===== src/rtl/seq_cmp_pkg.sv =====
// Shared encodings for the sequential magnitude comparator: FSM states and
// the one-hot G/E/L result word.
package seq_cmp_pkg;

  typedef enum logic [1:0] {
    IDLE = 2'd0,
    RUN  = 2'd1,
    DONE = 2'd2
  } cmp_state_t;

  // Result word is {G, E, L}; all-zero means no comparison has completed yet
  typedef logic [2:0] cmp_result_t;
  localparam cmp_result_t RES_NONE = 3'b000;
  localparam cmp_result_t RES_GT   = 3'b100;
  localparam cmp_result_t RES_EQ   = 3'b010;
  localparam cmp_result_t RES_LT   = 3'b001;

  function automatic cmp_result_t unequal_result(input logic gt);
    return gt ? RES_GT : RES_LT;
  endfunction

endpackage


===== src/rtl/slice_comparator.sv =====
// Stateless magnitude compare of one SLICE_W-bit slice pair.
module slice_comparator
  import seq_cmp_pkg::*;
#(
  parameter int SLICE_W = 2
) (
  input  logic [SLICE_W-1:0] a,
  input  logic [SLICE_W-1:0] b,
  output logic               gt,
  output logic               eq,
  output logic               lt
);

  assign gt = (a > b);
  assign eq = (a == b);
  assign lt = (a < b);

endmodule


===== src/rtl/seq_magnitude_comparator.sv =====
// Compares two WIDTH-bit operands SLICE_W bits per cycle, MSB slice first,
// stopping at the first unequal slice. Define SEQ_CMP_SIGNED_EN to add signed_mode.
module seq_magnitude_comparator
  import seq_cmp_pkg::*;
#(
  parameter int WIDTH   = 8,
  parameter int SLICE_W = 2
) (
  input  logic             clk,
  input  logic             reset,
  input  logic             start,
  input  logic [WIDTH-1:0] a,
  input  logic [WIDTH-1:0] b,
`ifdef SEQ_CMP_SIGNED_EN
  input  logic             signed_mode,
`endif
  output logic             busy,
  output logic             done,
  output logic             G,
  output logic             E,
  output logic             L
);

  localparam int NS    = WIDTH / SLICE_W;
  localparam int IDX_W = (NS > 1) ? $clog2(NS) : 1;
  localparam logic [SLICE_W-1:0] TOP_MASK = SLICE_W'(1) << (SLICE_W - 1);

  cmp_state_t  state_reg, state_next;
  logic [WIDTH-1:0] a_reg, a_next;
  logic [WIDTH-1:0] b_reg, b_next;
  logic [IDX_W-1:0] index_reg, index_next;
  cmp_result_t result_reg, result_next;
  logic        flip;

`ifdef SEQ_CMP_SIGNED_EN
  logic signed_reg, signed_next;
  assign flip = signed_reg;
`else
  assign flip = 1'b0;
`endif

  // Two's complement ordering equals unsigned ordering with the sign bit inverted
  logic [SLICE_W-1:0] a_slice_arr [NS];
  logic [SLICE_W-1:0] b_slice_arr [NS];

  for (genvar gi = 0; gi < NS; gi++) begin : g_slice
    if (gi == NS - 1) begin : g_top
      assign a_slice_arr[gi] = a_reg[gi*SLICE_W +: SLICE_W] ^ (flip ? TOP_MASK : '0);
      assign b_slice_arr[gi] = b_reg[gi*SLICE_W +: SLICE_W] ^ (flip ? TOP_MASK : '0);
    end else begin : g_low
      assign a_slice_arr[gi] = a_reg[gi*SLICE_W +: SLICE_W];
      assign b_slice_arr[gi] = b_reg[gi*SLICE_W +: SLICE_W];
    end
  end

  logic slice_gt, slice_eq, slice_lt;

  slice_comparator #(
    .SLICE_W (SLICE_W)
  ) u_slice_cmp (
    .a  (a_slice_arr[index_reg]),
    .b  (b_slice_arr[index_reg]),
    .gt (slice_gt),
    .eq (slice_eq),
    .lt (slice_lt)
  );

  always_comb begin
    state_next  = state_reg;
    a_next      = a_reg;
    b_next      = b_reg;
    index_next  = index_reg;
    result_next = result_reg;
`ifdef SEQ_CMP_SIGNED_EN
    signed_next = signed_reg;
`endif
    case (state_reg)
      IDLE: begin
        if (start) begin
          a_next     = a;
          b_next     = b;
          index_next = IDX_W'(NS - 1);
`ifdef SEQ_CMP_SIGNED_EN
          signed_next = signed_mode;
`endif
          state_next = RUN;
        end
      end
      RUN: begin
        if (!slice_eq) begin
          result_next = unequal_result(slice_gt);
          state_next  = DONE;
        end else if (index_reg == '0) begin
          result_next = RES_EQ;
          state_next  = DONE;
        end else begin
          index_next = index_reg - IDX_W'(1);
        end
      end
      DONE:    state_next = IDLE;
      default: state_next = IDLE;
    endcase
  end

  always_ff @(posedge clk or posedge reset) begin
    if (reset) begin
      state_reg  <= IDLE;
      a_reg      <= '0;
      b_reg      <= '0;
      index_reg  <= '0;
      result_reg <= RES_NONE;
`ifdef SEQ_CMP_SIGNED_EN
      signed_reg <= 1'b0;
`endif
    end else begin
      state_reg  <= state_next;
      a_reg      <= a_next;
      b_reg      <= b_next;
      index_reg  <= index_next;
      result_reg <= result_next;
`ifdef SEQ_CMP_SIGNED_EN
      signed_reg <= signed_next;
`endif
    end
  end

  assign busy = (state_reg != IDLE);
  assign done = (state_reg == DONE);
  assign G    = result_reg[2];
  assign E    = result_reg[1];
  assign L    = result_reg[0];

  // slice_lt is implied by !gt && !eq; kept on the port for completeness
  logic unused_lt;
  assign unused_lt = slice_lt;

endmodule

===== config.mk =====
export PLATFORM = asap7
export DESIGN_NAME = seq_magnitude_comparator
export DESIGN_NICKNAME = d
export VERILOG_FILES = /design/src/rtl/seq_cmp_pkg.sv /design/src/rtl/slice_comparator.sv /design/src/rtl/seq_magnitude_comparator.sv
export SDC_FILE = /design/constraint.sdc
export NUM_CORES = 1
export LEC_CHECK = 0
export ABC_AREA = 1
export CORE_AREA = 1 1 8.3 8.5
export CORNER = TC
export DETAILED_ROUTE_END_ITERATION = 8
export DIE_AREA = 0 0 9.3 9.5
export DONT_BUFFER_PORTS = 1
export PLACE_DENSITY_LB_ADDON = 0.25
export SLEW_MARGIN = 20
export SYNTH_ARGS = -nofsm -noshare
export SYNTH_HDL_FRONTEND = slang
export SYNTH_SLANG_ARGS = --single-unit

===== constraint.sdc =====
# times in ps, capacitances in fF
create_clock -name clk -period 380 [get_ports clk]
set_clock_uncertainty 10 [all_clocks]
set_input_delay 19 -clock clk [delete_from_list [all_inputs] [get_ports clk]]
set_output_delay 19 -clock clk [all_outputs]
set_load 0.5 [all_outputs]

===== asap7_excerpts/config.mk =====
# From asap7/config.mk (excerpt)
# A value set with ?= is a default, which the design's own settings replace.
export DONT_USE_CELLS          = *x1p*_ASAP7* *xp*_ASAP7*
export DONT_USE_CELLS          += SDF* ICG*
export MIN_ROUTING_LAYER       ?= M2
export MIN_CLK_ROUTING_LAYER   ?= M4
export MAX_ROUTING_LAYER       ?= M7

===== asap7_excerpts/tech.lef =====
# From asap7/lef/asap7_tech_1x_201209.lef (excerpt)
LAYER M2
  TYPE ROUTING ;
  DIRECTION HORIZONTAL ;
  WIDTH 0.018 ;
  PITCH 0.045 0.036 ;
END M2
LAYER M3
  TYPE ROUTING ;
  DIRECTION VERTICAL ;
  PITCH 0.036 ;
  WIDTH 0.018 ;
END M3
LAYER M4
  TYPE ROUTING ;
  DIRECTION HORIZONTAL ;
  PITCH 0.048 ;
  WIDTH 0.024 ;
END M4
LAYER M5
  TYPE ROUTING ;
  DIRECTION VERTICAL ;
  PITCH 0.048 ;
  WIDTH 0.024 ;
END M5
LAYER M6
  TYPE ROUTING ;
  DIRECTION HORIZONTAL ;
  PITCH 0.064 ;
  WIDTH 0.032 ;
END M6
LAYER M7
  TYPE ROUTING ;
  DIRECTION VERTICAL ;
  PITCH 0.064 ;
  WIDTH 0.032 ;
  TYPE ROUTING ;
  DIRECTION VERTICAL ;
END M7
# From asap7/lef/asap7sc7p5t_28_R_1x_220121a.lef (excerpt)
SITE asap7sc7p5t
  CLASS CORE ;
  SIZE 0.054 BY 0.270 ;
END asap7sc7p5t

===== asap7_excerpts/setRC.tcl =====
# From asap7/setRC.tcl (excerpt)
# kohm/um and fF/um, for estimates until the routed wires are extracted.
set_layer_rc -layer M2 -resistance 4.62311E-02 -capacitance 1.84542E-01
set_layer_rc -layer M3 -resistance 3.63251E-02 -capacitance 1.53955E-01
set_layer_rc -layer M4 -resistance 2.03083E-02 -capacitance 1.89434E-01
set_layer_rc -layer M5 -resistance 1.93005E-02 -capacitance 1.71593E-01
set_layer_rc -layer M6 -resistance 1.18619E-02 -capacitance 1.76146E-01
set_layer_rc -layer M7 -resistance 1.25311E-02 -capacitance 1.47030E-01
set_wire_rc -signal -resistance 3.23151E-02 -capacitance 1.73323E-01
set_wire_rc -clock -resistance 5.13971E-02 -capacitance 1.44549E-01

===== asap7_excerpts/cells.lib =====
/* Excerpt of the cell library that the flow read, with its values unchanged. It holds, for a
   selection of cell families, the type with the most total area after synthesis of run 1. It also
   covers part of the worst setup path after layout of run 1. Delay tables are given for some arcs
   of that path, cut to the rows and columns near its slews and loads. Of an arc's conditions, only
   those that set its delay on the path are kept. The other tables are samples, cut to their first
   index points. Units and nominal conditions, the same in each file, are given once. Everything
   else is left out. */
/* asap7/lib/NLDM/asap7sc7p5t_AO_RVT_TT_nldm_211120.lib.gz */
library (asap7sc7p5t_AO_RVT_TT_nldm_211120) {
  delay_model : table_lookup;
  capacitive_load_unit (1,ff);
  leakage_power_unit : "1pW";
  time_unit : "1ps";
  voltage_unit : "1V";
  nom_temperature : 25;
  nom_voltage : 0.7;
  operating_conditions (PVT_0P7V_25C) {
    process : 1;
    temperature : 25;
    voltage : 0.7;
  }
  cell (AO21x1_ASAP7_75t_R) {
    area : 0.08748;
    leakage_power () {
      value : 121.333;
    }
    pin (Y) {
      direction : output;
      function : "(A1 * A2) + (B)";
    }
    pin (A1) {
      direction : input;
      capacitance : 0.556025;
    }
    pin (A2) {
      direction : input;
      capacitance : 0.57002;
    }
    pin (B) {
      direction : input;
      capacitance : 0.570737;
    }
  }
}
/* asap7/lib/NLDM/asap7sc7p5t_INVBUF_RVT_TT_nldm_220122.lib.gz */
library (asap7sc7p5t_INVBUF_RVT_TT_nldm_211120) {
  lu_table_template (delay_template_7x7_x1) {
    variable_1 : input_net_transition;
    variable_2 : total_output_net_capacitance;
  }
  cell (BUFx3_ASAP7_75t_R) {
    area : 0.08748;
    pin (Y) {
      direction : output;
      function : "A";
      timing () {
        related_pin : "A";
        timing_sense : positive_unate;
        timing_type : combinational;
        cell_fall (delay_template_7x7_x1) {
          index_1 ("20, 40");
          index_2 ("5.76, 11.52, 23.04, 46.08");
          values ( \
            "27.9728, 34.4761, 47.1618, 72.2073", \
            "34.4179, 41.1153, 53.6814, 78.6843" \
          );
        }
      }
    }
    pin (A) {
      direction : input;
      capacitance : 0.62959;
    }
  }
  cell (INVx8_ASAP7_75t_R) {
    area : 0.1458;
    pin (Y) {
      direction : output;
      function : "!A";
      timing () {
        related_pin : "A";
        timing_sense : negative_unate;
        timing_type : combinational;
        cell_rise (delay_template_7x7_x1) {
          index_1 ("10, 20, 40");
          index_2 ("5.76, 11.52, 23.04");
          values ( \
            "8.65449, 11.6337, 17.5289", \
            "11.387, 15.2391, 21.3323", \
            "15.2626, 20.4394, 28.3252" \
          );
        }
      }
    }
    pin (A) {
      direction : input;
      capacitance : 4.61057;
    }
  }
}
/* asap7/lib/NLDM/asap7sc7p5t_OA_RVT_TT_nldm_211120.lib.gz */
library (asap7sc7p5t_OA_RVT_TT_nldm_211120) {
  lu_table_template (delay_template_7x7_x1) {
    variable_1 : input_net_transition;
    variable_2 : total_output_net_capacitance;
  }
  cell (OAI21x1_ASAP7_75t_R) {
    area : 0.11664;
    leakage_power () {
      value : 140.085;
    }
    pin (Y) {
      direction : output;
      function : "(!A1 * !A2) + (!B)";
      timing () {
        related_pin : "A2";
        timing_sense : negative_unate;
        timing_type : combinational;
        cell_rise (delay_template_7x7_x1) {
          index_1 ("10, 20");
          index_2 ("1.44, 2.88, 5.76");
          values ( \
            "14.5349, 20.1832, 31.3675", \
            "17.2087, 22.8561, 34.0502" \
          );
        }
      }
    }
    pin (A1) {
      direction : input;
      capacitance : 1.1124;
    }
    pin (A2) {
      direction : input;
      capacitance : 0.952497;
    }
    pin (B) {
      direction : input;
      capacitance : 1.25069;
    }
  }
}
/* asap7/lib/NLDM/asap7sc7p5t_SEQ_RVT_TT_nldm_220123.lib */
library (asap7sc7p5t_SEQ_RVT_TT_nldm_220123) {
  lu_table_template (delay_template_7x7) {
    variable_1 : input_net_transition;
    variable_2 : total_output_net_capacitance;
  }
  power_lut_template (passive_power_template_7x1) {
    variable_1 : input_transition_time;
  }
  cell (DFFASRHQNx1_ASAP7_75t_R) {
    area : 0.37908;
    leakage_power () {
      value : 288.555;
    }
    pin (QN) {
      direction : output;
      function : "IQN";
      timing () {
        related_pin : "CLK";
        timing_sense : non_unate;
        timing_type : rising_edge;
        cell_fall (delay_template_7x7) {
          index_1 ("20, 40");
          index_2 ("0.72, 1.44, 2.88");
          values ( \
            "57.3852, 63.2169, 72.3062", \
            "63.0432, 68.8819, 77.9739" \
          );
        }
      }
    }
    pin (CLK) {
      direction : input;
      capacitance : 0.462899;
      internal_power () {
        when : "(!D * !RESETN * !SETN * !QN)";
        rise_power (passive_power_template_7x1) {
          index_1 ("5, 10");
          values ( \
            "0.267014, 0.264108" \
          );
        }
      }
    }
    pin (D) {
      direction : input;
      capacitance : 0.561679;
    }
    pin (RESETN) {
      direction : input;
      capacitance : 0.73979;
    }
    pin (SETN) {
      direction : input;
      capacitance : 1.07945;
    }
    ff (IQN,IQNN) {
      clear : "!SETN";
      clocked_on : "CLK";
      next_state : "!D";
      preset : "!RESETN";
    }
  }
}
/* asap7/lib/NLDM/asap7sc7p5t_SIMPLE_RVT_TT_nldm_211120.lib.gz */
library (asap7sc7p5t_SIMPLE_RVT_TT_nldm_211120) {
  lu_table_template (delay_template_7x7_x1) {
    variable_1 : input_net_transition;
    variable_2 : total_output_net_capacitance;
  }
  power_lut_template (power_template_7x7_x1) {
    variable_1 : input_transition_time;
    variable_2 : total_output_net_capacitance;
  }
  cell (NAND2x1_ASAP7_75t_R) {
    area : 0.08748;
    pin (Y) {
      direction : output;
      function : "(!A) + (!B)";
      timing () {
        related_pin : "B";
        timing_sense : negative_unate;
        timing_type : combinational;
        cell_fall (delay_template_7x7_x1) {
          index_1 ("40, 80");
          index_2 ("1.44, 2.88, 5.76");
          values ( \
            "16.8992, 23.1671, 32.7547", \
            "21.3879, 30.0204, 43.0511" \
          );
        }
      }
    }
    pin (A) {
      direction : input;
      capacitance : 0.990183;
    }
    pin (B) {
      direction : input;
      capacitance : 0.990331;
    }
  }
  cell (NOR2x1_ASAP7_75t_R) {
    area : 0.08748;
    leakage_power () {
      value : 82.0628;
    }
    pin (Y) {
      direction : output;
      function : "(!A * !B)";
      internal_power () {
        related_pin : "B";
        rise_power (power_template_7x7_x1) {
          index_1 ("5, 10, 20");
          index_2 ("0.72, 1.44, 2.88");
          values ( \
            "0.228081, 0.232551, 0.235763", \
            "0.22085, 0.227728, 0.229636", \
            "0.215885, 0.21955, 0.223622" \
          );
        }
      }
    }
    pin (A) {
      direction : input;
      capacitance : 1.00136;
    }
    pin (B) {
      direction : input;
      capacitance : 1.01718;
    }
  }
  cell (NOR2x2_ASAP7_75t_R) {
    area : 0.1458;
    pin (Y) {
      direction : output;
      function : "(!A * !B)";
      timing () {
        related_pin : "B";
        timing_sense : negative_unate;
        timing_type : combinational;
        cell_fall (delay_template_7x7_x1) {
          index_1 ("10, 20, 40");
          index_2 ("1.44, 2.88, 5.76");
          values ( \
            "9.17407, 11.6296, 16.5004", \
            "11.8038, 14.945, 20.0166", \
            "15.4181, 19.7415, 26.3428" \
          );
        }
      }
    }
    pin (A) {
      direction : input;
      capacitance : 1.93079;
    }
    pin (B) {
      direction : input;
      capacitance : 2.05083;
    }
  }
  cell (XOR2x2_ASAP7_75t_R) {
    area : 0.16038;
    pin (Y) {
      direction : output;
      function : "(A * !B) + (!A * B)";
      timing () {
        related_pin : "A";
        timing_sense : negative_unate;
        timing_type : combinational;
        when : "B";
        cell_rise (delay_template_7x7_x1) {
          index_1 ("10, 20");
          index_2 ("1.44, 2.88, 5.76, 11.52");
          values ( \
            "33.7981, 37.603, 44.1245, 56.008", \
            "37.0541, 40.8184, 47.3287, 59.2474" \
          );
        }
      }
    }
    pin (A) {
      direction : input;
      capacitance : 0.920837;
    }
    pin (B) {
      direction : input;
      capacitance : 0.972031;
    }
  }
}

Use of the excerpt's cells after synthesis of run 1
Cells by type: DFFASRHQNx1 (count 23, area of all instances 8.719 um2); NOR2x1 (count 21, area of all instances 1.837 um2); AO21x1 (count 20, area of all instances 1.750 um2); OAI21x1 (count 10, area of all instances 1.166 um2); NAND2x1 (count 10, area of all instances 0.875 um2); NOR2x2 (count 4, area of all instances 0.583 um2); XOR2x2 (count 1, area of all instances 0.160 um2); INVx8 (count 1, area of all instances 0.146 um2); other types (16) (count 45, area of all instances 5.059 um2); all cells (count 135, area of all instances 20.295 um2).

Cell delays on the worst setup path of the routed design of run 1
With extracted wires. A load is pins plus wire; the timer also models wire resistance, so a delay can differ from the table's value at that load.

Path type: register to register. Launch clock arrival: 46.8 ps.

Arc by arc: DFFASRHQNx1 (arc CLK->QN, edges rise->fall, input wire delay 0.0 ps, slew at the input 37.3 ps, fanout 1, load 0.65 fF, arc delay 61.7 ps, arrival at the output 108.5 ps); BUFx3 (arc A->Y, edges fall->fall, input wire delay 0.0 ps, slew at the input 20.1 ps, fanout 10, load 13.21 fF, arc delay 35.3 ps, arrival at the output 143.8 ps); INVx8 (arc A->Y, edges fall->rise, input wire delay 1.9 ps, slew at the input 36.9 ps, fanout 11, load 15.29 fF, arc delay 21.6 ps, arrival at the output 167.3 ps); NOR2x2 (arc B->Y, edges rise->fall, input wire delay 1.2 ps, slew at the input 28.2 ps, fanout 1, load 0.99 fF, arc delay 12.1 ps, arrival at the output 180.7 ps); OAI21x1 (arc A2->Y, edges fall->rise, input wire delay 0.1 ps, slew at the input 16.3 ps, fanout 2, load 3.30 fF, arc delay 23.4 ps, arrival at the output 204.2 ps); NAND2x2 (arc B->Y, edges rise->fall, input wire delay 0.2 ps, slew at the input 36.9 ps, fanout 3, load 2.64 fF, arc delay 15.7 ps, arrival at the output 220.2 ps); XOR2x2 (arc A->Y, edges fall->rise, input wire delay 0.2 ps, slew at the input 18.3 ps, fanout 2, load 4.68 fF, arc delay 44.1 ps, arrival at the output 264.5 ps); NOR2x2 (arc A->Y, edges rise->fall, input wire delay 0.5 ps, slew at the input 27.3 ps, fanout 2, load 1.69 fF, arc delay 15.7 ps, arrival at the output 280.7 ps); AOI21x1 (arc A2->Y, edges fall->rise, input wire delay 0.1 ps, slew at the input 18.1 ps, fanout 3, load 3.02 fF, arc delay 22.7 ps, arrival at the output 303.6 ps); NAND2x1 (arc B->Y, edges rise->fall, input wire delay 0.3 ps, slew at the input 51.0 ps, fanout 1, load 2.20 fF, arc delay 21.7 ps, arrival at the output 325.5 ps); NAND2x2 (arc B->Y, edges fall->rise, input wire delay 0.2 ps, slew at the input 26.6 ps, fanout 1, load 0.74 fF, arc delay 13.1 ps, arrival at the output 338.8 ps).

Arrival time: 338.9 ps. Required time: 403.6 ps. Setup slack: 64.7 ps.

==> impl_results.rst, run 1 <==
.. list-table::
   :header-rows: 1

   * - Metric
     - Value
   * - Result of the run
     - finished, final reports clean
   * - Commonest non-fill, non-tap cells in the layout
     - 53 x BUFx2_ASAP7_75t_R, 23 x DFFASRHQNx1_ASAP7_75t_R, 23 x TIEHIx1_ASAP7_75t_R
   * - Hold violation count in the final report
     - 0
   * - Worst Path Class, Setup
     - reg -> reg
   * - Worst hold path type
     - in -> async
   * - Clock tree from TritonCTS
     - built
   * - First-pass iteration count of the detailed router
     - 4
   * - Drt total wl
     - 325 µm
   * - Total number of nets in the final design
     - 226
   * - Number of clock sinks seen by CTS
     - 23
   * - Wire length on M2
     - around 120 µm
   * - Netlist Area Pre-Place
     - 20.3 µm²
   * - Most common cell after layout, fill and taps aside
     - BUFx2_ASAP7_75t_R
   * - Wire length on M4
     - 21 µm
   * - Wire length of the first global-routing pass
     - 591 µm
   * - Final worst slack
     - 64.7 ps
   * - Leading area contributor after synthesis
     - DFFASRHQNx1_ASAP7_75t_R
   * - Highest Clock Rate
     - 3170 MHz
   * - Final Util
     - roughly half
   * - Die width
     - slightly above 9 µm
   * - Share of the synthesized area in the top cell type
     - 43.0%
   * - Setup repair after global routing missed its margin
     - false
   * - Data required time of the critical path
     - 404 ps
   * - Initial core utilization
     - between 30 and 40%
   * - Measured slew at the worst slew-check pin
     - 190 ps
   * - Clock edge transition at the registers on the reported setup and hold paths
     - 39 ps
   * - Total via count after detailed routing
     - 1314
   * - Max-Slew Margin vs Limit
     - 40.7%
   * - Count of state elements after synthesis
     - 23
   * - Half-perimeter wire length of the detailed placement result
     - 238 µm
   * - Static leakage power
     - between 15 and 20 nW
   * - Endpoint type of the worst setup path
     - flip-flop
   * - Area of the core
     - 52.8 µm²
   * - Clock period minus final worst setup slack
     - 315 ps
   * - Per-cell routed wire length
     - between 1 and 1.5 µm
   * - CTS max path bufs
     - 2
   * - Number of library cell types mapped by synthesis
     - 24
   * - Sequential element share of the synthesized area
     - 43.0%
   * - Number of H-tree levels
     - 1
   * - Total number of yosys warnings
     - 1
   * - Die Y
     - 9.50 µm
   * - Area enclosed by the die boundary
     - 88.4 µm²
   * - Count of port buffers added during placement
     - 0
   * - Final setup violating endpoints
     - 0
   * - Setup slack at placement
     - 64.1 ps
   * - Cells after synthesis
     - 135
   * - Final setup TNS
     - 0 ps
   * - Total routing resource utilization after global routing
     - 5.19%
   * - Largest cells by area after synthesis
     - DFFASRHQNx1_ASAP7_75t_R 43%, NOR2x1_ASAP7_75t_R 9.1%, AO21x1_ASAP7_75t_R 8.6%
   * - Clock tree root buffer cell
     - BUFx2_ASAP7_75t_R
   * - Share of the clock period used by the worst path after layout
     - between 80% and 90%
   * - Starting DRC count in detailed routing
     - 23
   * - Count of antenna diodes in the layout
     - 0
   * - Power density over the cells
     - 20300 mW/mm²
   * - Critical path launch point type
     - flip-flop
   * - Number of buffers created by CTS
     - 3
   * - Final-layout fill cell count
     - 280
   * - Skew-Pair Late Insertion Delay
     - 48 ps
   * - Number of global-route vias before repair
     - approximately 1400
   * - Via/cell ratio
     - a little over 5
   * - Largest net degree at the start of global routing
     - 36
   * - Post-Synthesis Mean Instance Area
     - 0.150 µm²
   * - # DRC
     - 0
   * - Total of max-cap violations
     - 0
   * - M3 wirelength from detailed routing
     - 167 µm
   * - Cell Rows
     - 27
   * - Worst Path Arrival
     - 339 ps
   * - Fraction of layout instances using a drive strength above 1
     - between 30% and 40%
   * - Fin. max-slew vios
     - 0
   * - Total congestion overflow
     - 0
   * - Routed Antenna Nets
     - 0
   * - P&R area growth vs syn
     - 27.9%
   * - Routability-driven placement congestion ratio
     - 0.503
   * - Max Fanout on Critical Path
     - 11
   * - I/O pins
     - 24
   * - Peak supply drop
     - 4510 µV
   * - # Post-CTS Setup Buffers
     - 0
==> where the power goes <==
| part | leakage, nW | internal, mW | switching [mW] |
|---|---|---|---|
| Sequential | 3.91 | 0.119 | 0.0306 |
| Clock | 0.273 | 0.0108 | 0.0210 |
| Combinational | 11.5 | 0.155 | 0.192 |
| Total | 15.7 | 0.284 | 0.243 |
==> critical path, stage by stage, from the launching register on <==
cell and delay [ps]:
DFFASRHQNx1_ASAP7_75t_R 62, BUFx3_ASAP7_75t_R 35, INVx8_ASAP7_75t_R 22, NOR2x2_ASAP7_75t_R 12
OAI21x1_ASAP7_75t_R 23, NAND2x2_ASAP7_75t_R 16, XOR2x2_ASAP7_75t_R 44, NOR2x2_ASAP7_75t_R 16
AOI21x1_ASAP7_75t_R 23, NAND2x1_ASAP7_75t_R 22, NAND2x2_ASAP7_75t_R 13
==> cells in the mapped netlist <==
cell / n
AND2x2_ASAP7_75t_R: 4
AND2x4_ASAP7_75t_R: 1
AND3x1_ASAP7_75t_R: 1
AO21x1_ASAP7_75t_R: 20
AOI21x1_ASAP7_75t_R: 8
BUFx12f_ASAP7_75t_R: 2
BUFx2_ASAP7_75t_R: 3
BUFx4f_ASAP7_75t_R: 1
BUFx6f_ASAP7_75t_R: 1
DFFASRHQNx1_ASAP7_75t_R: 23
INVx1_ASAP7_75t_R: 10
INVx8_ASAP7_75t_R: 1
NAND2x1_ASAP7_75t_R: 10
NAND2x2_ASAP7_75t_R: 7
NOR2x1_ASAP7_75t_R: 21
NOR2x2_ASAP7_75t_R: 4
NOR3x2_ASAP7_75t_R: 1
OA21x2_ASAP7_75t_R: 1
OA22x2_ASAP7_75t_R: 1
OAI21x1_ASAP7_75t_R: 10
TIEHIx1_ASAP7_75t_R: 1
XNOR2x2_ASAP7_75t_R: 2
XOR2x1_ASAP7_75t_R: 1
XOR2x2_ASAP7_75t_R: 1
==> layout make-up <==
cell class	count	area, µm²	share of cell area [%]
multi-input combinational	93	9.94	38.3
sequential	23	8.72	33.6
timing repair buffer	52	3.83	14.8
tap	54	1.57	6.07
tie	23	1.01	3.88
inverter	11	0.583	2.25
clock buffer	4	0.292	1.12
==> final timing paths <==
kind	slack (ps)	depth (start not counted)	to	start
setup / recovery	65	10	index_reg[0]$_DFFE_PP0P_	index_reg[0]$_DFFE_PP0P_
hold / removal	3	2	result_reg[2]$_DFFE_PP0P_	reset
setup reg to reg	65	10	index_reg[0]$_DFFE_PP0P_	index_reg[0]$_DFFE_PP0P_
hold reg to reg	44	1	result_reg[0]$_DFFE_PP0P_	result_reg[0]$_DFFE_PP0P_
max in group asynchronous	325	2	b_reg[7]$_DFFE_PP0P_	reset
min in group clk	7	4	a_reg[6]$_DFFE_PP0P_	a[6]
==> what timing repair did <==
| item | 4_1_cts | 5_1_grt |
|---|---|---|
| hold endpoints to repair | 39 | 0 |
| resized for setup | 0 | 0 |
| hold buffers | 49 | 0 |
| setup endpoints to repair | 0 | 0 |
==> per-stage QoR <==
step / hold slack, ps / area [µm²] / cells / total power [mW]
after floorplan: 16.9 / 21.3 / 157 / 0.462
after global placement: 17.0 / 22.1 / 207 / 0.461
after detailed placement: 17.2 / 22.1 / 207 / 0.466
after CTS: 3.57 / 26.0 / 260 / 0.530
after global routing: 5.24 / 26.0 / 260 / 0.552
final: 2.72 / 26.0 / 260 / 0.527
==> layer usage <==
metal,global-route usage [%],share of wire [%],up-vias
M2,10.8,37,705
M4,1.75,6.5,15
M6,0,0,0
M5,1.91,4.0,0
M1,-,-,545
M7,0,0,-
M3,10.8,51,49
==> cells by family (layout without fill, tap and decap cells) <==
kind of cell,Yosys count,after routing,synth area share [%]
and+or+nand+nor,49,49,25.6
AOI/OAI and AO/OA,40,40,20.2
DFF,23,23,43.0
buffers and inverters,18,67,7.83
xor gates and xnor gates,4,4,3.23
other,1,23,0.216
Note: power is estimated with default switching activity, not from simulation.
==> run 2, diff against run 1 <==
--- a/config.mk
+++ b/config.mk
@@ -5,11 +5,11 @@
 export SDC_FILE = /design/constraint.sdc
 export NUM_CORES = 1
 export LEC_CHECK = 0
-export ABC_AREA = 1
-export CORE_AREA = 1 1 8.3 8.5
+export ABC_AREA = 0
+export CORE_AREA = 1 1 8.6 8.8
 export CORNER = TC
 export DETAILED_ROUTE_END_ITERATION = 8
-export DIE_AREA = 0 0 9.3 9.5
+export DIE_AREA = 0 0 9.6 9.8
 export DONT_BUFFER_PORTS = 1
 export PLACE_DENSITY_LB_ADDON = 0.25
 export SLEW_MARGIN = 20
==> constraint.sdc (replaced) <==
# times in ps, capacitances in fF
create_clock -name clk -period 310 [get_ports clk]
set_clock_uncertainty 10 [all_clocks]
set_input_delay 15.5 -clock clk [delete_from_list [all_inputs] [get_ports clk]]
set_output_delay 15.5 -clock clk [all_outputs]
set_load 0.5 [all_outputs]
==> impl_results.rst, run 2 <==
.. list-table::
   :header-rows: 1

   * - Metric
     - Value
   * - Clock period minus final worst setup slack
     - 301 ps (-14.2 ps)
   * - Number of global-route vias before repair
     - 1593 (+10%)
   * - Die width
     - 9.60 µm (+3.2%)
   * - Clock tree from TritonCTS
     - built
   * - Fraction of layout instances using a drive strength above 1
     - 53.4% (+15 points)
   * - Largest net degree at the start of global routing
     - 34 (-5.6%)
   * - Half-perimeter wire length of the detailed placement result
     - 277 µm (+17%)
   * - Count of state elements after synthesis
     - 23 (unchanged)
   * - Most common cell after layout, fill and taps aside
     - BUFx2_ASAP7_75t_R
   * - Worst Path Class, Setup
     - reg -> reg
   * - Inst Count DP
     - 210 (+1.4%)
   * - Total via count after detailed routing
     - 1525 (+16%)
   * - Worst hold path type
     - in -> async
   * - Area of the core
     - 57.2 µm² (+8.3%)
   * - Share of the clock period used by the worst path after layout
     - 97.1% (+14 points)
   * - Drt total wl
     - 395 µm (+22%)
   * - Cells on worst reg2reg path
     - 6 (-4)
   * - Final setup violating endpoints
     - 0 (unchanged)
   * - Power density over the cells
     - 20900 mW/mm² (+3.0%)
   * - Leading area contributor after synthesis
     - DFFASRHQNx1_ASAP7_75t_R
   * - Total number of yosys warnings
     - 1 (unchanged)
   * - Hold violation count in the final report
     - 0 (unchanged)
   * - Skew-Pair Late Insertion Delay
     - 49 ps (about the same)
   * - Endpoint type of the worst setup path
     - flip-flop
   * - Count of port buffers added during placement
     - 0 (unchanged)
   * - Commonest non-fill, non-tap cells in the layout
     - 64 x BUFx2_ASAP7_75t_R, 23 x DFFASRHQNx1_ASAP7_75t_R, 23 x TIEHIx1_ASAP7_75t_R
   * - Die Y
     - 9.80 µm (+3.2%)
   * - Total congestion overflow
     - 0 (unchanged)
   * - Total number of nets in the final design
     - 239 (+5.8%)
   * - First-pass iteration count of the detailed router
     - 4 (unchanged)
   * - Routability-driven placement congestion ratio
     - 0.495 (-1.6%)
   * - Data required time of the critical path
     - 333 ps (-70 ps)
   * - Largest cells by area after synthesis
     - DFFASRHQNx1_ASAP7_75t_R 39%, AO211x2_ASAP7_75t_R 15%, AOI211x1_ASAP7_75t_R 6.3%
   * - Cells after synthesis
     - 135 (unchanged)
   * - # DRC
     - 0 (unchanged)
   * - Reg2Reg Capture Point
     - result_reg[2]$_DFFE_PP0P_
   * - Result of the run
     - finished, final reports clean
   * - Post-Synthesis Mean Instance Area
     - 0.164 µm² (+8.8%)
   * - Wire length of the first global-routing pass
     - 684 µm (+16%)
   * - Most common cell in the synthesized netlist
     - DFFASRHQNx1_ASAP7_75t_R
   * - Number of clock sinks seen by CTS
     - 23 (unchanged)
   * - Clock tree root buffer cell
     - BUFx2_ASAP7_75t_R
   * - Most numerous cell types in the synthesized netlist
     - 23 x DFFASRHQNx1_ASAP7_75t_R, 14 x AND2x2_ASAP7_75t_R, 14 x AO211x2_ASAP7_75t_R
   * - Netlist Area Pre-Place
     - 22.1 µm² (+8.8%)
   * - Non-filler cells, final
     - 275 (+5.8%)
   * - Per-cell routed wire length
     - 1.44 µm (+15%)
   * - Initial core utilization
     - 38.6% (+0.17 points)
   * - CTS max path bufs
     - 2 (unchanged)
   * - Reg2reg start
     - index_reg[0]$_DFFE_PP0P_
   * - Total of max-cap violations
     - 0 (unchanged)
   * - Worst Path Arrival
     - 324 ps (-15 ps)
   * - Measured slew at the worst slew-check pin
     - 203 ps (+13.5 ps)
   * - Minimum setup slack among reg-to-reg paths
     - 9 ps (-56 ps)
   * - Peak supply drop
     - 4080 µV (-9.5%)
   * - Final setup TNS
     - 0 ps (unchanged)
   * - Number of H-tree levels
     - 1 (unchanged)
   * - Critical path launch point type
     - flip-flop
   * - Routed Antenna Nets
     - 0 (unchanged)
   * - Via/cell ratio
     - 5.55 (+9.7%)
   * - Number of buffers created by CTS
     - 3 (unchanged)
   * - P&R area growth vs syn
     - 32.2%
   * - Fin. max-slew vios
     - 0 (unchanged)
   * - Clock edge transition at the registers on the reported setup and hold paths
     - 40 ps (about the same)
   * - Share of the synthesized area in the top cell type
     - 39.5% (-3.5 points)
   * - Setup repair after global routing missed its margin
     - false
   * - Max-Slew Margin vs Limit
     - 36.4% (-4.2 points)
   * - Static leakage power
     - 19.1 nW (+22%)
   * - Count of antenna diodes in the layout
     - 0 (unchanged)
   * - Max Fanout on Critical Path
     - 10 (-1)
   * - Highest Clock Rate
     - 3320 MHz (+4.7%)
   * - Number of library cell types mapped by synthesis
     - 25 (+4.2%)
   * - Sequential element share of the synthesized area
     - 39.5% (-3.5 points)
   * - I/O pins
     - 24 (unchanged)
   * - Cell Rows
     - 28 (+3.7%)
   * - Main flop type after synthesis
     - DFFASRHQNx1_ASAP7_75t_R
   * - Total routing resource utilization after global routing
     - 5.72% (+0.53 points)
   * - Area enclosed by the die boundary
     - 94.1 µm² (+6.5%)
   * - Final-layout fill cell count
     - 296 (+5.7%)
   * - Starting DRC count in detailed routing
     - 56 (+140%)
   * - Synth async-reset ratio
     - 100% (unchanged)
==> run 2: cell types whose count changed in the layout (fill, tap and decap cells not counted), sizes merged, moves of 9 or more <==
| cell | previous run | this run |
|---|---|---|
| AND2 | 5 | 16 |
| AO21 | 20 | 3 |
| AO211 | 0 | 14 |
| BUF | 56 | 68 |
| NOR2 | 25 | 10 |
| OAI21 | 10 | 1 |
==> run 2: how the worst max path moves through the flow <==
| stage | slack (ps) | end | depth (start not counted) | start |
|---|---|---|---|---|
| 2_1_floorplan | 30 | result_reg[0]$_DFFE_PP0P_ | 6 | index_reg[0]$_DFFE_PP0P_ |
| 3_3_place_gp | 18 | index_reg[0]$_DFFE_PP0P_ | 6 | index_reg[0]$_DFFE_PP0P_ |
| 3_5_place_dp | 14 | index_reg[0]$_DFFE_PP0P_ | 6 | index_reg[0]$_DFFE_PP0P_ |
| 4_1_cts | 7 | result_reg[2]$_DFFE_PP0P_ | 6 | index_reg[0]$_DFFE_PP0P_ |
| 5_1_grt | 2 | result_reg[2]$_DFFE_PP0P_ | 6 | index_reg[0]$_DFFE_PP0P_ |
| 6_report | 9 | result_reg[2]$_DFFE_PP0P_ | 6 | index_reg[0]$_DFFE_PP0P_ |
==> run 2: layout make-up <==
type / count / area (µm²) / area share (%)
repair buffers: 64 / 4.78 / 16.4
tie cells: 23 / 1.01 / 3.44
well taps: 56 / 1.63 / 5.59
multi-input cells: 97 / 12.4 / 42.4
flip-flops and latches: 23 / 8.72 / 29.9
clock buffers: 4 / 0.292 / 0.999
inverters: 8 / 0.379 / 1.30
==> run 2: critical path, cell delays in order, from the launching register on <==
cell and delay [ps]:
DFFASRHQNx1_ASAP7_75t_R 77, BUFx3_ASAP7_75t_R 35, AND2x2_ASAP7_75t_R 27, AO211x2_ASAP7_75t_R 30
AO211x2_ASAP7_75t_R 36, AND5x1_ASAP7_75t_R 44, AO211x2_ASAP7_75t_R 25
==> run 2: cells by family after synthesis <==
kind of cell / after synthesis / share of synthesized area (%)
AND/OR/NAND/NOR: 45 / 19.7
adder cells (fa/ha/maj): 2 / 1.19
AO/OA/AOI/OAI: 50 / 35.2
flip-flops: 23 / 39.5
other: 1 / 0.198
buffers and inverters: 14 / 4.22
==> run 2: where the power goes <==
group	total, mW	internal (mW)	switching (mW)
Sequential	0.187	0.150	0.0370
Clock	0.0393	0.0132	0.0261
Combinational	0.385	0.206	0.178
==> run 2: routing by layer <==
| metal | share of wire (%) | wire (µm) | global-route usage, % |
|---|---|---|---|
| M7 | 0 | 0 | 0 |
| M6 | 0 | 0 | 0 |
| M5 | 3.8 | 15 | 2.10 |
| M4 | 5.8 | 23 | 1.79 |
| M3 | 55 | 216 | 12.5 |
| M2 | 35 | 139 | 11.2 |
==> run 2: repair_timing <==
item                                   in CTS  in global routing
setup buffers                               0                  1
setup endpoints to repair                   0                  3
gates resized for setup                     0                  0
hold buffers                               60                  0
endpoints found under the hold margin      42                  0
==> run 2: through the flow <==
step	util (%)	cell area (µm²)	setup WS, ps	total power [mW]	hold slack, ps
detailed placement	42.8	24.5	13.9	0.527	12.1
global placement	42.8	24.5	17.6	0.522	11.6
global route	51.1	29.2	1.99	0.636	2.91
finish	51.1	29.2	8.89	0.611	0.258
CTS	50.9	29.1	6.76	0.611	2.51
floorplan	-	23.1	29.9	0.500	11.4
==> run 3, diff against run 2 <==
--- a/config.mk
+++ b/config.mk
@@ -5,13 +5,14 @@
 export SDC_FILE = /design/constraint.sdc
 export NUM_CORES = 1
 export LEC_CHECK = 0
-export ABC_AREA = 0
-export CORE_AREA = 1 1 8.6 8.8
+export ABC_AREA = 1
+export CORE_AREA = 1 1 8.3 8.5
 export CORNER = TC
 export DETAILED_ROUTE_END_ITERATION = 8
-export DIE_AREA = 0 0 9.6 9.8
+export DIE_AREA = 0 0 9.3 9.5
 export DONT_BUFFER_PORTS = 1
 export PLACE_DENSITY_LB_ADDON = 0.25
+export SKIP_CTS_REPAIR_TIMING = 1
 export SLEW_MARGIN = 20
 export SYNTH_ARGS = -nofsm -noshare
 export SYNTH_HDL_FRONTEND = slang
==> impl_results.rst, run 3 (synthesis results as in run 1) <==
.. list-table::
   :header-rows: 1

   * - Metric
     - Value
   * - Result of the run
     - finished with violations
   * - Violated checks
     - negative hold slack
   * - Setup slack at placement
     - 4.26 ps (-9.65 ps)
   * - First-pass iteration count of the detailed router
     - 2 (-2)
   * - Worst Path Arrival
     - 323 ps (about the same)
   * - Power density over the cells
     - 25900 mW/mm² (+24%)
   * - Endpoint type of the worst setup path
     - flip-flop
   * - Measured slew at the worst slew-check pin
     - 193 ps (-10.0 ps)
   * - Final setup violating endpoints
     - 0 (unchanged)
   * - CTS max path bufs
     - 2 (unchanged)
   * - Clock tree root buffer cell
     - BUFx2_ASAP7_75t_R
   * - Total routing resource utilization after global routing
     - 4.74% (-0.98 points)
   * - Largest net degree at the start of global routing
     - 36 (+5.9%)
   * - Skew-Pair Late Insertion Delay
     - 49 ps (about the same)
   * - Share of the clock period used by the worst path after layout
     - 97.5% (+0.36 points)
   * - Via/cell ratio
     - 5.12 (-7.7%)
   * - Relative contribution of combinational cells to total power
     - 67.7% (+4.8 points)
   * - Total congestion overflow
     - 0 (unchanged)
   * - Total via count after detailed routing
     - 1366 (-10%)
   * - Clock period minus final worst setup slack
     - 302 ps (+1.12 ps)
   * - I/O pins
     - 24 (unchanged)
   * - Fin. max-slew vios
     - 0 (unchanged)
   * - Number of H-tree levels
     - 1 (unchanged)
   * - Number of clock sinks seen by CTS
     - 23 (unchanged)
   * - Peak supply drop
     - 4630 µV (+13%)
   * - Worst Path Class, Setup
     - reg -> reg
   * - Number of global-route vias before repair
     - 1176 (-26%)
   * - Psw
     - 309 µW (+28%)
   * - Drt total wl
     - 344 µm (-13%)
   * - Final worst slack
     - 7.77 ps (-1.12 ps)
   * - Die Y
     - 9.50 µm (-3.1%)
   * - Total number of nets in the final design
     - 233 (-2.5%)
   * - Number of buffers created by CTS
     - 3 (unchanged)
   * - Max-Slew Margin vs Limit
     - 39.6% (+3.1 points)
   * - # DRC
     - 0 (unchanged)
   * - Static leakage power
     - 16.8 nW (-12%)
   * - Clock group share of total power
     - 5.8% (-0.6 points)
   * - Final Util
     - 50.7% (-0.43 points)
   * - Worst hold path type
     - in -> async
   * - Routability-driven placement congestion ratio
     - 0.482 (-2.7%)
   * - Per-cell routed wire length
     - 1.29 µm (-10%)
   * - Critical path launch point type
     - flip-flop
   * - Die width
     - 9.30 µm (-3.1%)
   * - Worst hold slack across all endpoints
     - -0.695 ps (-0.953 ps)
   * - Count of antenna diodes in the layout
     - 0 (unchanged)
   * - Fraction of layout instances using a drive strength above 1
     - 40.4% (-13 points)
   * - Clock tree from TritonCTS
     - built
   * - Cell Rows
     - 27 (-3.6%)
   * - Hold violation count in the final report
     - 9 (+9)
   * - Clock edge transition at the registers on the reported setup and hold paths
     - 39 ps (about the same)
   * - Final-layout fill cell count
     - 278 (-6.1%)
   * - Most common cell after layout, fill and taps aside
     - BUFx2_ASAP7_75t_R
   * - Routed Antenna Nets
     - 0 (unchanged)
   * - Cells on worst reg2reg path
     - 10 (+4)
   * - Half-perimeter wire length of the detailed placement result
     - 242 µm (-13%)
   * - Max Fanout on Critical Path
     - 9 (-1)
   * - Starting DRC count in detailed routing
     - 28 (-50%)
   * - Relative contribution of sequential cells to total power
     - 26.6% (-4.0 points)
   * - P_int
     - 383 µW (+3.5%)
   * - Area of the core
     - 52.8 µm² (-7.7%)
   * - Sw Share
     - 44.7% (+5.2 points)
   * - Commonest non-fill, non-tap cells in the layout
     - 54 x BUFx2_ASAP7_75t_R, 23 x DFFASRHQNx1_ASAP7_75t_R, 23 x TIEHIx1_ASAP7_75t_R
   * - Highest Clock Rate
     - 3310 MHz (-0.37%)
   * - Initial core utilization
     - 38.5% (-0.17 points)
   * - Count of port buffers added during placement
     - 0 (unchanged)
   * - Total of max-cap violations
     - 0 (unchanged)
   * - Wire length of the first global-routing pass
     - 539 µm (-21%)
   * - Data required time of the critical path
     - 331 ps (-2 ps)
   * - Area enclosed by the die boundary
     - 88.4 µm² (-6.1%)
   * - P&R area growth vs syn
     - 31.7%
-- run 3: cell count changes in the layout (fill, tap and decap cells not counted), moves of 4 or more --
cell                  before  now
NOR2x2_ASAP7_75t_R         0    4
NAND2x2_ASAP7_75t_R        0    7
NOR2x1_ASAP7_75t_R        10   21
AO211x2_ASAP7_75t_R       14    0
OAI21x1_ASAP7_75t_R        1   10
OA21x2_ASAP7_75t_R         9    1
AND2x2_ASAP7_75t_R        14    4
BUFx2_ASAP7_75t_R         64   54
AOI211x1_ASAP7_75t_R       8    0
AO21x1_ASAP7_75t_R         3   20
OA211x2_ASAP7_75t_R        4    0
-- run 3: worst paths after layout --
kind | startpoint | endpoint | slack (ps)
setup / recovery | index_reg[0]$_DFFE_PP0P_ | result_reg[0]$_DFFE_PP0P_ | 8
hold / removal | reset | result_reg[2]$_DFFE_PP0P_ | -0.7
setup reg to reg | index_reg[0]$_DFFE_PP0P_ | result_reg[0]$_DFFE_PP0P_ | 8
hold reg to reg | result_reg[2]$_DFFE_PP0P_ | result_reg[2]$_DFFE_PP0P_ | 43
max in group asynchronous | reset | b_reg[1]$_DFFE_PP0P_ | 258
min in group clk | a[3] | a_reg[3]$_DFFE_PP0P_ | 2
-- run 3: critical path, cell delays in order, from the launching register on --
cell and delay (ps):
DFFASRHQNx1_ASAP7_75t_R 72, BUFx6f_ASAP7_75t_R 29, INVx8_ASAP7_75t_R 15, NOR2x2_ASAP7_75t_R 11
OAI21x1_ASAP7_75t_R 22, NAND2x2_ASAP7_75t_R 16, XOR2x2_ASAP7_75t_R 35, BUFx6f_ASAP7_75t_R 21
NOR3x2_ASAP7_75t_R 18, NOR2x2_ASAP7_75t_R 18, OAI21x1_ASAP7_75t_R 14
-- run 3: metrics by stage --
step	std cells	setup TNS (ps)	instance area [µm²]	power, mW
5_1_grt	267	-0.208	26.7	0.722
3_5_place_dp	207	0	22.2	0.577
2_1_floorplan	157	0	21.3	0.566
3_3_place_gp	207	0	22.2	0.569
4_1_cts	211	0	22.5	0.614
6_report	267	0	26.7	0.692
-- run 3: layout make-up --
cell class                      count  area, µm²  share of cell area, %
Timing Repair Buffer               59       4.61                   17.2
Inverter                           11      0.583                   2.18
Tie cell                           23       1.01                   3.76
Tap cell                           54       1.57                   5.89
Multi-Input combinational cell     93       9.94                   37.2
Sequential cell                    23       8.72                   32.6
Clock buffer                        4      0.292                   1.09
-- run 3: power by group through the flow --
stage	Combinational, mW	Clock (mW)	Sequential (mW)
2_1_floorplan	0.383	0	0.183
3_3_place_gp	0.382	0	0.187
3_5_place_dp	0.389	0	0.187
4_1_cts	0.390	0.0404	0.184
5_1_grt	0.493	0.0421	0.187
6_report	0.468	0.0399	0.184
-- run 3: metal layers --
layer  vias up  GRT usage, %  wire length, µm
M7           -             0                0
M5           0          2.01               13
M3          49          8.92              179
M2         744          10.6              129
M4          15          1.75               22
M1         558             -                -
M6           0             0                0
